File: config.mk
export PLATFORM = asap7
export DESIGN_NAME = spi_cmd_master
export DESIGN_NICKNAME = d
export VERILOG_FILES = /design/src/rtl/supermario_pkg.sv /design/src/rtl/spi_byte_shifter.sv /design/src/rtl/spi_cmd_master.sv
export SDC_FILE = /design/constraint.sdc
export NUM_CORES = 1
export LEC_CHECK = 0
export ABC_AREA = 0
export BUFFER_PORTS_ARGS = -buffer_cell BUFx2_ASAP7_75t_R
export CAP_MARGIN = 25
export CORE_ASPECT_RATIO = 1.4
export CORE_MARGIN = 2
export CORE_UTILIZATION = 54
export CORNER = BC
export CTS_CLUSTER_SIZE = 25
export DETAILED_ROUTE_END_ITERATION = 6
export PLACE_DENSITY_LB_ADDON = 0.1
export SYNTH_ARGS = -nofsm -noshare
export SYNTH_HDL_FRONTEND = slang
export SYNTH_HIERARCHICAL = 1
export SYNTH_MINIMUM_KEEP_SIZE = 0
export SYNTH_SLANG_ARGS = --single-unit
File: constraint.sdc
# times in ps, capacitances in fF
create_clock -name clk -period 210 [get_ports clk]
set_input_delay 31.5 -clock clk [delete_from_list [all_inputs] [get_ports clk]]
set_output_delay 31.5 -clock clk [all_outputs]
set_load 3 [all_outputs]
File: src/rtl/supermario_pkg.sv
// Shared definitions for the supermario chip command link: mode encodings,
// flag bit positions, frame length and controller state encoding.
package supermario_pkg;

  localparam int unsigned SPI_LEN = 8;
  localparam int unsigned MODE_W  = 3;
  localparam int unsigned FLAG_W  = 5;

  localparam int unsigned FLAG_MIN       = 0;
  localparam int unsigned FLAG_MED       = 1;
  localparam int unsigned FLAG_MAX       = 2;
  localparam int unsigned FLAG_MAD       = 3;
  localparam int unsigned FLAG_DEBUG_MUX = 4;

  typedef enum logic [MODE_W-1:0] {
    MODE_CYCLE           = 3'b000,
    MODE_CYCLE_WGAIN     = 3'b001,
    MODE_DOUBLE_SAMPLING = 3'b010,
    MODE_SINGLE_PIXEL    = 3'b011,
    MODE_ADC_RESET       = 3'b110,
    MODE_IDLE            = 3'b111
  } mode_e;

  typedef struct packed {
    mode_e               mode;
    logic [FLAG_W-1:0]   flags;
  } cmd_t;

  typedef enum logic [1:0] {
    ST_IDLE,
    ST_SHIFT,
    ST_GAP,
    ST_WAIT_EOF
  } state_e;

  // Run modes start a frame on the chip that ends with an EoF pulse.
  function automatic logic mode_needs_eof(input mode_e mode);
    return (mode == MODE_CYCLE) || (mode == MODE_CYCLE_WGAIN) ||
           (mode == MODE_DOUBLE_SAMPLING);
  endfunction

endpackage

File: src/rtl/spi_byte_shifter.sv
// TX/RX shift registers and bit counter for one MSB-first SPI byte.
module spi_byte_shifter
  import supermario_pkg::*;
(
  input  logic               clk,
  input  logic               reset,
  input  logic               load,
  input  logic [SPI_LEN-1:0] load_data,
  input  logic               shift_en,
  input  logic               rx_bit,
  output logic               tx_bit,
  output logic [SPI_LEN-1:0] rx_byte_c,
  output logic               last_bit_c
);

  localparam int unsigned BIT_CNT_W = $clog2(SPI_LEN);

  logic [SPI_LEN-1:0]   tx_sr;
  logic [SPI_LEN-2:0]   rx_sr;
  logic [BIT_CNT_W-1:0] bit_cnt;

  // TX drains with zero fill so the line idles low once the byte is out.
  always_ff @(posedge clk) begin
    if (reset) begin
      tx_sr   <= '0;
      rx_sr   <= '0;
      bit_cnt <= '0;
    end else if (load) begin
      tx_sr   <= load_data;
      rx_sr   <= '0;
      bit_cnt <= '0;
    end else if (shift_en) begin
      tx_sr   <= {tx_sr[SPI_LEN-2:0], 1'b0};
      rx_sr   <= {rx_sr[SPI_LEN-3:0], rx_bit};
      bit_cnt <= bit_cnt + BIT_CNT_W'(1);
    end
  end

  assign tx_bit     = tx_sr[SPI_LEN-1];
  assign rx_byte_c  = {rx_sr, rx_bit};
  assign last_bit_c = (bit_cnt == BIT_CNT_W'(SPI_LEN - 1));

endmodule

File: src/rtl/spi_cmd_master.sv
// Sends one command byte to the chip, checks the echoed byte against the
// previous command, and waits for end-of-frame after run-mode commands.
module spi_cmd_master
  import supermario_pkg::*;
#(
  parameter int unsigned GAP_CYCLES     = 4,
  parameter int unsigned TIMEOUT_CYCLES = 262143
) (
  input  logic               clk,
  input  logic               reset,
  input  logic               cmd_valid,
  input  logic [SPI_LEN-1:0] cmd_data,
  output logic               cmd_ready,
  output logic               CS,
  output logic               SPI_FtoC,
  input  logic               SPI_CtoF,
  input  logic               EoF,
  output logic               echo_valid,
  output logic [SPI_LEN-1:0] echo_data,
  output logic               echo_error,
  output logic               frame_active,
  output logic               timeout
);

  localparam int unsigned CNT_W        = 20;
  localparam logic [CNT_W-1:0] GAP_LAST = CNT_W'(GAP_CYCLES - 1);
  localparam logic [CNT_W-1:0] TO_LAST  = CNT_W'(TIMEOUT_CYCLES - 1);

  state_e             state_q, state_d;
  cmd_t               cmd_q, cmd_d;
  logic [SPI_LEN-1:0] expected_q, expected_d;
  logic [CNT_W-1:0]   cnt_q, cnt_d;
  logic               cmd_ready_q, cmd_ready_d;
  logic               cs_q, cs_d;
  logic               echo_valid_q, echo_valid_d;
  logic [SPI_LEN-1:0] echo_data_q, echo_data_d;
  logic               echo_error_q, echo_error_d;
  logic               frame_active_q, frame_active_d;
  logic               timeout_q, timeout_d;

  logic               load_c;
  logic               shift_en_c;
  logic [SPI_LEN-1:0] rx_byte_c;
  logic               last_bit_c;

  spi_byte_shifter u_shifter (
    .clk        (clk),
    .reset      (reset),
    .load       (load_c),
    .load_data  (cmd_data),
    .shift_en   (shift_en_c),
    .rx_bit     (SPI_CtoF),
    .tx_bit     (SPI_FtoC),
    .rx_byte_c  (rx_byte_c),
    .last_bit_c (last_bit_c)
  );

  always_ff @(posedge clk) begin
    if (reset) begin
      state_q        <= ST_IDLE;
      cmd_q          <= '0;
      expected_q     <= '0;
      cnt_q          <= '0;
      cmd_ready_q    <= 1'b0;
      cs_q           <= 1'b1;
      echo_valid_q   <= 1'b0;
      echo_data_q    <= '0;
      echo_error_q   <= 1'b0;
      frame_active_q <= 1'b0;
      timeout_q      <= 1'b0;
    end else begin
      state_q        <= state_d;
      cmd_q          <= cmd_d;
      expected_q     <= expected_d;
      cnt_q          <= cnt_d;
      cmd_ready_q    <= cmd_ready_d;
      cs_q           <= cs_d;
      echo_valid_q   <= echo_valid_d;
      echo_data_q    <= echo_data_d;
      echo_error_q   <= echo_error_d;
      frame_active_q <= frame_active_d;
      timeout_q      <= timeout_d;
    end
  end

  // Next state and next registered outputs.
  always_comb begin
    state_d        = state_q;
    cmd_d          = cmd_q;
    expected_d     = expected_q;
    cnt_d          = cnt_q;
    cmd_ready_d    = 1'b0;
    cs_d           = 1'b1;
    echo_valid_d   = 1'b0;
    echo_data_d    = echo_data_q;
    echo_error_d   = echo_error_q;
    frame_active_d = 1'b0;
    timeout_d      = 1'b0;
    load_c         = 1'b0;
    shift_en_c     = 1'b0;

    unique case (state_q)
      ST_IDLE: begin
        cmd_ready_d = 1'b1;
        // cmd_ready_q is low for the first cycle out of reset.
        if (cmd_valid && cmd_ready_q) begin
          cmd_d       = cmd_t'(cmd_data);
          load_c      = 1'b1;
          cs_d        = 1'b0;
          cmd_ready_d = 1'b0;
          state_d     = ST_SHIFT;
        end
      end

      ST_SHIFT: begin
        shift_en_c = 1'b1;
        if (last_bit_c) begin
          state_d      = ST_GAP;
          cnt_d        = '0;
          echo_valid_d = 1'b1;
          echo_data_d  = rx_byte_c;
          echo_error_d = (rx_byte_c != expected_q);
          expected_d   = cmd_q;
        end else begin
          cs_d = 1'b0;
        end
      end

      ST_GAP: begin
        if (cnt_q == GAP_LAST) begin
          cnt_d = '0;
          if (mode_needs_eof(cmd_q.mode)) begin
            state_d        = ST_WAIT_EOF;
            frame_active_d = 1'b1;
          end else begin
            state_d     = ST_IDLE;
            cmd_ready_d = 1'b1;
          end
        end else begin
          cnt_d = cnt_q + CNT_W'(1);
        end
      end

      ST_WAIT_EOF: begin
        frame_active_d = 1'b1;
        // EoF takes priority over an expiring timeout in the same cycle.
        if (EoF) begin
          state_d        = ST_IDLE;
          frame_active_d = 1'b0;
          cmd_ready_d    = 1'b1;
        end else if (cnt_q == TO_LAST) begin
          state_d        = ST_IDLE;
          frame_active_d = 1'b0;
          cmd_ready_d    = 1'b1;
          timeout_d      = 1'b1;
        end else begin
          cnt_d = cnt_q + CNT_W'(1);
        end
      end

      default: state_d = ST_IDLE;
    endcase
  end

  assign cmd_ready    = cmd_ready_q;
  assign CS           = cs_q;
  assign echo_valid   = echo_valid_q;
  assign echo_data    = echo_data_q;
  assign echo_error   = echo_error_q;
  assign frame_active = frame_active_q;
  assign timeout      = timeout_q;

endmodule

==> Yosys cells after proc, flatten, opt, wreduce, memory -nomap -nowiden <==
Index checks and enable logic that the tools add are counted.
{ "word_totals": {"reg_bits": 70, "input_bits": 13, "out_inout_bits": 15, "elab_cells": 78} }
{ "op_classes": {"add_sub_neg": 2, "n_eq_ne": 15, "mux": 30, "bitwise_logic": 2, "reduce_logical": 14} }
{ "ops": {"columns": ["cell", "count"], "rows": [
  ["two-way mux 20 bit", 4],
  ["case mux 20 bit (3 select lines)", 1],
  ["adder 20 x 1 -> 20 bit (second input constant)", 1],
  ["equality test 20 x 18 -> 1 bit (second input constant)", 1],
  ["equality test 20 x 2 -> 1 bit (second input constant)", 1],
  ["two-way mux 8 bit", 2],
  ["two-way mux 1 bit", 13],
  ["two-way mux 2 bit", 6],
  ["inequality test 2 bit (second input constant)", 5],
  ["inequality test 8 bit", 1],
  ["case mux 2 bit (4 select lines)", 1],
  ["AND reduction 4 bit", 2],
  ["equality test 2 bit (second input constant)", 2],
  ["case mux 1 bit (2 select lines)", 2],
  ["AND reduction 2 bit", 2],
  ["OR reduction 2 bit", 2],
  ["adder 3 x 1 -> 3 bit (second input constant)", 1],
  ["equality test 3 x 1 -> 1 bit (second input constant)", 1],
  ["equality test 3 x 2 -> 1 bit (second input constant)", 1],
  ["equality test 3 bit (second input constant)", 1],
  ["zero test 3 bit", 1],
  ["inequality test 3 bit (second input constant)", 1],
  ["case mux 1 bit (3 select lines)", 1],
  ["nonzero test 3 bit", 1],
  ["other kinds (7)", 9]
]} }

==> Depth between registers and ports, before layout <==
Gate-level depths: netlist of the first run.
{ "logic_depth": {"word_depth": 6, "depth_mapped": 8, "mapped_depth_nobuf": 7} }

==> By module <==
The synthesis of the first run kept the hierarchy.
{ "by_module_without_submodules": {"columns": ["module", "instances", "cells_per_inst", "area_each_um2", "seq_area_each_um2"], "rows": [
  ["spi_cmd_master", 1, 308, 38.652, 15.163],
  ["spi_byte_shifter", 1, 93, 11.956, 5.249]
]} }

==> Least setup slack after synthesis of the first run <==
OpenSTA, ideal clock, no wires.
{ "synth_path": {"path_kind": "flip-flop to flip-flop", "startpoint": "reg cnt_q[3]", "endpoint": "reg cnt_q[14]", "setup_time_ps": 9.3, "arrival_time_ps": 224.1, "required_time_ps": 200.7, "path_slack_ps": -23.4, "path_stages_with_launch": 8, "path_buffers": 1, "synth_period_minus_slack_ps": 233.4, "cell_sequence": "DFFHQNx1 -> OR4x1 -> OR5x1 -> BUFx3 -> OR3x2 -> OR2x2 -> AO21x1 -> AO32x1"} }
{ "synth_via": {"elab_chain_cells": 4, "word_cells_on_any_way": 9, "classes_between": "add/sub: 1; eq/ne: 3; mux: 4; reduce/logical: 1"} }
{ "synth_lines": {"columns": ["element", "line_no", "source"], "rows": [
  ["start: declaration", "spi_cmd_master.sv:32", "logic [CNT_W-1:0] cnt_q, cnt_d;"],
  ["start signal: assignment", "spi_cmd_master.sv:75", "cnt_q <= cnt_d;"],
  ["adder 20 x 1 -> 20 bit", "spi_cmd_master.sv:140, spi_cmd_master.sv:157", null],
  ["two-way mux 20 bit", "spi_cmd_master.sv:151", "end else if (cnt_q == TO_LAST) begin"],
  ["two-way mux 20 bit", "spi_cmd_master.sv:147", "if (EoF) begin"],
  ["case mux 20 bit (3 select lines)", "spi_cmd_master.sv:102", "unique case (state_q)"]
]} }
Parallel ways exist; a longest one is shown, timed or not. The select of a mux whose other input is x is not followed.
A chain may end at the register's enable or synchronous reset.

==> Final worst setup path of the first run <==
{ "layout_path": {"startpoint": "reg cnt_q[3]", "endpoint": "reg cnt_q[15]"} }
The elaborated chain is that of the path after synthesis.

==> metrics.txt, run 1 <==
post-synthesis register bit count=70; startpoint types=flop; Comb pwr share=16.6%; final period utilization=between 90% and 100%; Hold Vio Cnt, Final=0; routed wl M4=56 um; core area=89.7 um^2; Synthesis Warnings=33; number of global-route vias before repair=3491; initial DRC count=105; via/cell ratio=between 6 and 7; Setup WS pre-CTS=0.859 ps; mapped cell area=50.6 um^2; Synth area leaders=DFFHQNx1 (40%), OA211x2 (9.2%), INVx1 (5.1%); Max-slew headroom=between 70% and 80%; via count=3727; ratio of cells with drive above 1 in the final layout=41.1%; IR drop worst, VDD=0.00776 V; fmax=4.80 GHz; sequential share of power=about half; P&R area growth vs syn=16.0%; Avg Cell Area, Syn=0.126 um^2; H-tree depth=3; port buffer count=27; Required @ worst endpoint=244 ps; die height=15.5 um; Yosys top cell area share=40.3%; CP Capture Type=flop; die footprint=~190 um^2; grt total ovfl=0; fin nets=468; actual slew at the worst max-slew pin=81.7 ps; M3 WL=roughly 570 um; most frequent cells in the layout=DFFHQNx1 (66), INVx1 (57), OA211x2 (40); LEAKAGE=between 0.04 and 0.05 uW; Final Critical Period=between 200 and 250 ps; first-pass GRT wire length=1630 um; commonest non-fill, non-tap cell in the layout=DFFHQNx1; clock slew at reported path FFs=17 ps; M2 WL=336 um; FP Rows=41; final setup fails=0; Psw=307 uW; Max Cap Viol=0; Worst Clk Skew=2.86 ps; ANT cells=0; pwr/cell area=19300 mW/mm^2; Root Driver=BUFx4; Int Power=approximately 830 uW; Synth cell types=34; DR WL/cell=approximately 1.9 um; placed insts=522; Net Sw Frac=27.1%; First-pass DRT Iterations=4; Final Non-Filler Cells=542; CTS tree=done; outcome=finished clean; Clock power frac=33.4%; total wire length=1010 um; CTS sink count=70; worst-path fanout max=5; RSZ-0062 raised after global routing=true; DP Wirelength=around 770 um; Worst Hold Class=in2reg; Cells after Synth=401; largest net degree at the start of global routing=30; Setup Crit Path Kind=reg2reg; max-slew violations=0; chip width=about 12 um; DRC viols=0; post-route ant nets=0; Pwr Total=1130 uW; TritonCTS buffer count=9; net count after synthesis=about 410; I/O Pins=28; DR top layer=M5; sequential area share after synthesis=40.3%; final setup margin=1.70 ps; Tot GR Track Use=6.56%; largest area contributor in the netlist=DFFHQNx1; Worst-Skew Late Latency=47 ps; CP arrival=243 ps; initial core utilization=a little under three fifths; clock buffer depth=2; Placer Congestion=0.570
## cell type report
cell class,count,area [um^2]
clock buffers,12,1.50
clock inverters,4,0.321
fillers,487,31.0
inverters,60,2.67
multi-input cells,247,25.6
flip-flops and latches,70,20.5
well taps,82,2.39
repair buffers,67,5.72
## through the flow
stage	utilization [%]	hold WS [ps]	area, um^2	TNS, ps
final	65.5	4.05	58.7	0
after global routing	65.5	3.15	58.7	-5.43
after CTS	65.3	2.55	58.6	0
after global placement	63.1	48.4	56.5	0
after detailed placement	63.1	49.5	56.5	0
after floorplan	-	26.2	51.1	-105
## power by group through the flow
stage               sequential, uW  combinational, uW  clock [uW]
floorplan                      584                161           0
global placement               585                182           0
finish                         567                187         379
global route                   568                196         396
detailed placement             586                184           0
CTS                            567                186         381
## registers in the layout, summed over array words and instances, names as in the netlist
register / flops
cnt_q: 20
timeout: 1
cmd_q: 8
frame_active: 1
echo_data: 8
cmd_ready: 1
CS: 1
u_shifter/tx_sr: 8
state_q: 2
expected_q: 8
echo_error: 1
u_shifter/bit_cnt: 3
echo_valid: 1
u_shifter/rx_sr: 7
## cells in the mapped netlist (all sizes together)
cell / n
AND3: 16
NAND2: 29
AOI211: 2
NOR2: 14
NOR3: 1
OA211: 40
OAI21: 9
INV: 60
DFFHQN: 70
OA31: 1
OR3: 15
OR5: 4
OAI22: 1
OA21: 12
AND4: 10
AND5: 5
AOI21: 12
AO32: 4
OR2: 23
AO21: 20
OR4: 11
AO221: 2
AO31: 1
AND2: 10
BUF: 24
XNOR2: 5
## critical path: stages (launching register included)
cell	delay, ps
DFFHQNx2	43
OR4x1	31
OR5x1	39
OR3x2	29
OR2x2	20
OR3x1	21
AOI211x1	10
## path summary, 6_finish.rpt
kind	start	slack [ps]	end	depth (start not counted)
worst max-delay path	cnt_q[3]	2	cnt_q[15]	6
worst min-delay path	reset	4	u_shifter/tx_sr[0]	2
worst max register to register	cnt_q[3]	2	cnt_q[15]	6
worst min register to register	u_shifter/tx_sr[5]	49	u_shifter/tx_sr[6]	2
## kinds of logic (layout without fill, tap and decap cells)
family / count (synthesis) / after routing / synth area share, %
xor gates and xnor gates: 5 / 5 / 1.58
buffers and inverters: 84 / 143 / 9.36
AOI/OAI and AO/OA: 104 / 104 / 23.4
DFF: 70 / 70 / 40.3
and+or+nand+nor: 138 / 138 / 25.4
## layer usage
metal,up-vias,track usage [%]
M2,2015,11.8
M3,171,15.3
M4,49,1.79
M7,-,0
M6,0,0
M5,0,2.65
M1,1492,-
## timing repair
item	in CTS	in global routing
endpoints found under the setup margin	0	6
hold buffers	3	0
setup buffers	0	1
gates resized for setup	0	3
endpoints found under the hold margin	3	0
No activity file was read; power rests on OpenSTA's default activity.
==> run 2, diff against run 1 <==
--- a/config.mk
+++ b/config.mk
@@ -8,9 +8,11 @@
 export ABC_AREA = 0
 export BUFFER_PORTS_ARGS = -buffer_cell BUFx2_ASAP7_75t_R
 export CAP_MARGIN = 25
+export CELL_PAD_IN_SITES_DETAIL_PLACEMENT = 0
+export CELL_PAD_IN_SITES_GLOBAL_PLACEMENT = 1
 export CORE_ASPECT_RATIO = 1.4
 export CORE_MARGIN = 2
-export CORE_UTILIZATION = 54
+export CORE_UTILIZATION = 43
 export CORNER = BC
 export CTS_CLUSTER_SIZE = 25
 export DETAILED_ROUTE_END_ITERATION = 6
==> metrics.txt, run 2 (synthesis gave the netlist of run 1 again) <==
ANT cells=0 (unchanged); Final Non-Filler Cells=553 (+2.0%); Required @ worst endpoint=245 ps (about the same); multi-input logic area=25.7 um^2 (+0.11%); die height=16.8 um (+8.9%); LEAKAGE=0.0424 uW (+1.8%); final period utilization=98.9% (-0.30 points); reg2reg path depth=6 (unchanged); commonest non-fill, non-tap cell in the layout=DFFHQNx1; actual slew at the worst max-slew pin=84.5 ps (+2.81 ps); Min-Delay Path Depth=2 (unchanged); initial core utilization=44.9% (-12 points); Final Critical Period=208 ps (-0.638 ps); post-route ant nets=0 (unchanged); DRC viols=0 (unchanged); fin area=59.6 um^2 (+1.6%); DR WL/cell=1.91 um (+2.4%); # fillers=614 (+26%); port buffer count=27 (unchanged); Largest register FFs=20 (unchanged); fmax=4.82 GHz (+0.31%); I/O Pins=28 (unchanged); Max Cap Viol=0 (unchanged); via count=3629 (-2.6%); fin nets=469 (+0.21%); Root Driver=BUFx4; Setup Crit Path Kind=reg2reg; ratio of cells with drive above 1 in the final layout=41.4% (+0.34 points); CP Capture Type=flop; total wire length=1060 um (+4.5%); most frequent cells in the layout=DFFHQNx1 (66), INVx1 (58), OA211x2 (40); via/cell ratio=6.56 (-4.6%); RSZ-0062 raised after global routing=true; Worst-Skew Late Latency=48 ps (about the same); core area=113 um^2 (+26%); H-tree depth=3 (unchanged); Worst Clk Skew=2.99 ps (+0.133 ps); CTS tree=done; IR drop worst, VDD=0.00511 V (-34%); P&R area growth vs syn=17.9%; initial DRC count=120 (+14%); CP arrival=243 ps (about the same); First-pass DRT Iterations=2 (-2); Placer Congestion=0.535 (-6.1%); clock buffer depth=2 (unchanged); largest net degree at the start of global routing=30 (unchanged); worst-path fanout max=4 (-1); first-pass GRT wire length=1700 um (+3.8%); final setup fails=0 (unchanged); die footprint=222 um^2 (+18%); TritonCTS buffer count=9 (unchanged); storage element area=20.5 um^2 (unchanged); DP Wirelength=809 um (+4.4%); post-place instance area=56.7 um^2 (+0.31%); placed insts=532 (+1.9%); Hold Vio Cnt, Final=0 (unchanged); chip width=13.2 um (+8.1%); Tot GR Track Use=5.87% (-0.69 points); startpoint types=flop; Max-slew headroom=73.6% (-0.88 points); pwr/cell area=20700 mW/mm^2 (+7.2%); Hold WS=3.15 ps (-0.905 ps); CTS sink count=70 (unchanged); max-slew violations=0 (unchanged); Worst Hold Class=in2reg; clock slew at reported path FFs=19 ps (+2 ps); Pwr Total=1230 uW (+8.9%); number of global-route vias before repair=3480 (-0.32%); Top reg by flops=cnt_q; grt total ovfl=0 (unchanged); FP Rows=46 (+12%); outcome=finished clean
==> run 2: cell types whose count changed in the layout (fill, tap and decap cells not counted), sizes merged <==
cell / change
BUF: +1
==> run 2: per-layer routing <==
layer / global-route usage (%) / vias up / wire length (um)
M6: 0 / 0 / 0
M4: 1.75 / 41 / 43
M2: 10.7 / 1980 / 363
M7: 0 / - / 0
M5: 2.05 / 0 / 42
M1: - / 1494 / -
M3: 13.6 / 114 / 607
==> run 2: critical path: stages, from the launching register on <==
cell and delay (ps):
DFFHQNx2 45, OR4x1 31, OR5x2 39, OR3x2 27
OR2x2 20, OR3x1 21, AOI211x1 10
==> run 2: metrics by stage <==
step           setup slack [ps]  TNS [ps]  utilization (%)
4_1_cts                   0.357         0             52.8
6_report                   2.34         0             52.9
3_5_place_dp              -2.63     -7.64             50.3
3_3_place_gp              -1.37     -1.57             50.3
5_1_grt                  -0.360     -1.04             52.9
2_1_floorplan             -18.1      -105                -
==> run 2: cell type report <==
type / count / area share (%)
clock buffer: 12 / 3.40
clock inverter: 4 / 0.611
inverter: 60 / 4.45
multi-input combinational: 247 / 43.0
sequential: 70 / 34.3
tap: 92 / 4.50
timing repair buffer: 68 / 9.68
==> run 2: what timing repair did <==
| action | CTS | global route |
|---|---|---|
| hold endpoints to repair | 3 | 0 |
| setup buffers | 1 | 1 |
| gates cloned | 0 | 0 |
| pin swaps | 1 | 4 |
| setup endpoints to repair | 2 | 7 |
| hold buffers | 3 | 0 |
| resized for setup | 2 | 3 |
==> run 2: power breakdown <==
part | total [uW] | internal (uW) | switching, uW
registers | 564 | 546 | 17.7
clock network | 481 | 274 | 207
logic | 188 | 89.8 | 98.2
total | 1230 | 910 | 323
==> run 2: path summary, 6_finish.rpt <==
check | endpoint | startpoint | slack [ps]
setup reg to reg | cnt_q[15] | cnt_q[3] | 2
setup / recovery | cnt_q[15] | cnt_q[3] | 2
hold / removal | u_shifter/tx_sr[0] | reset | 3
hold reg to reg | cnt_q[5] | cnt_q[5] | 49
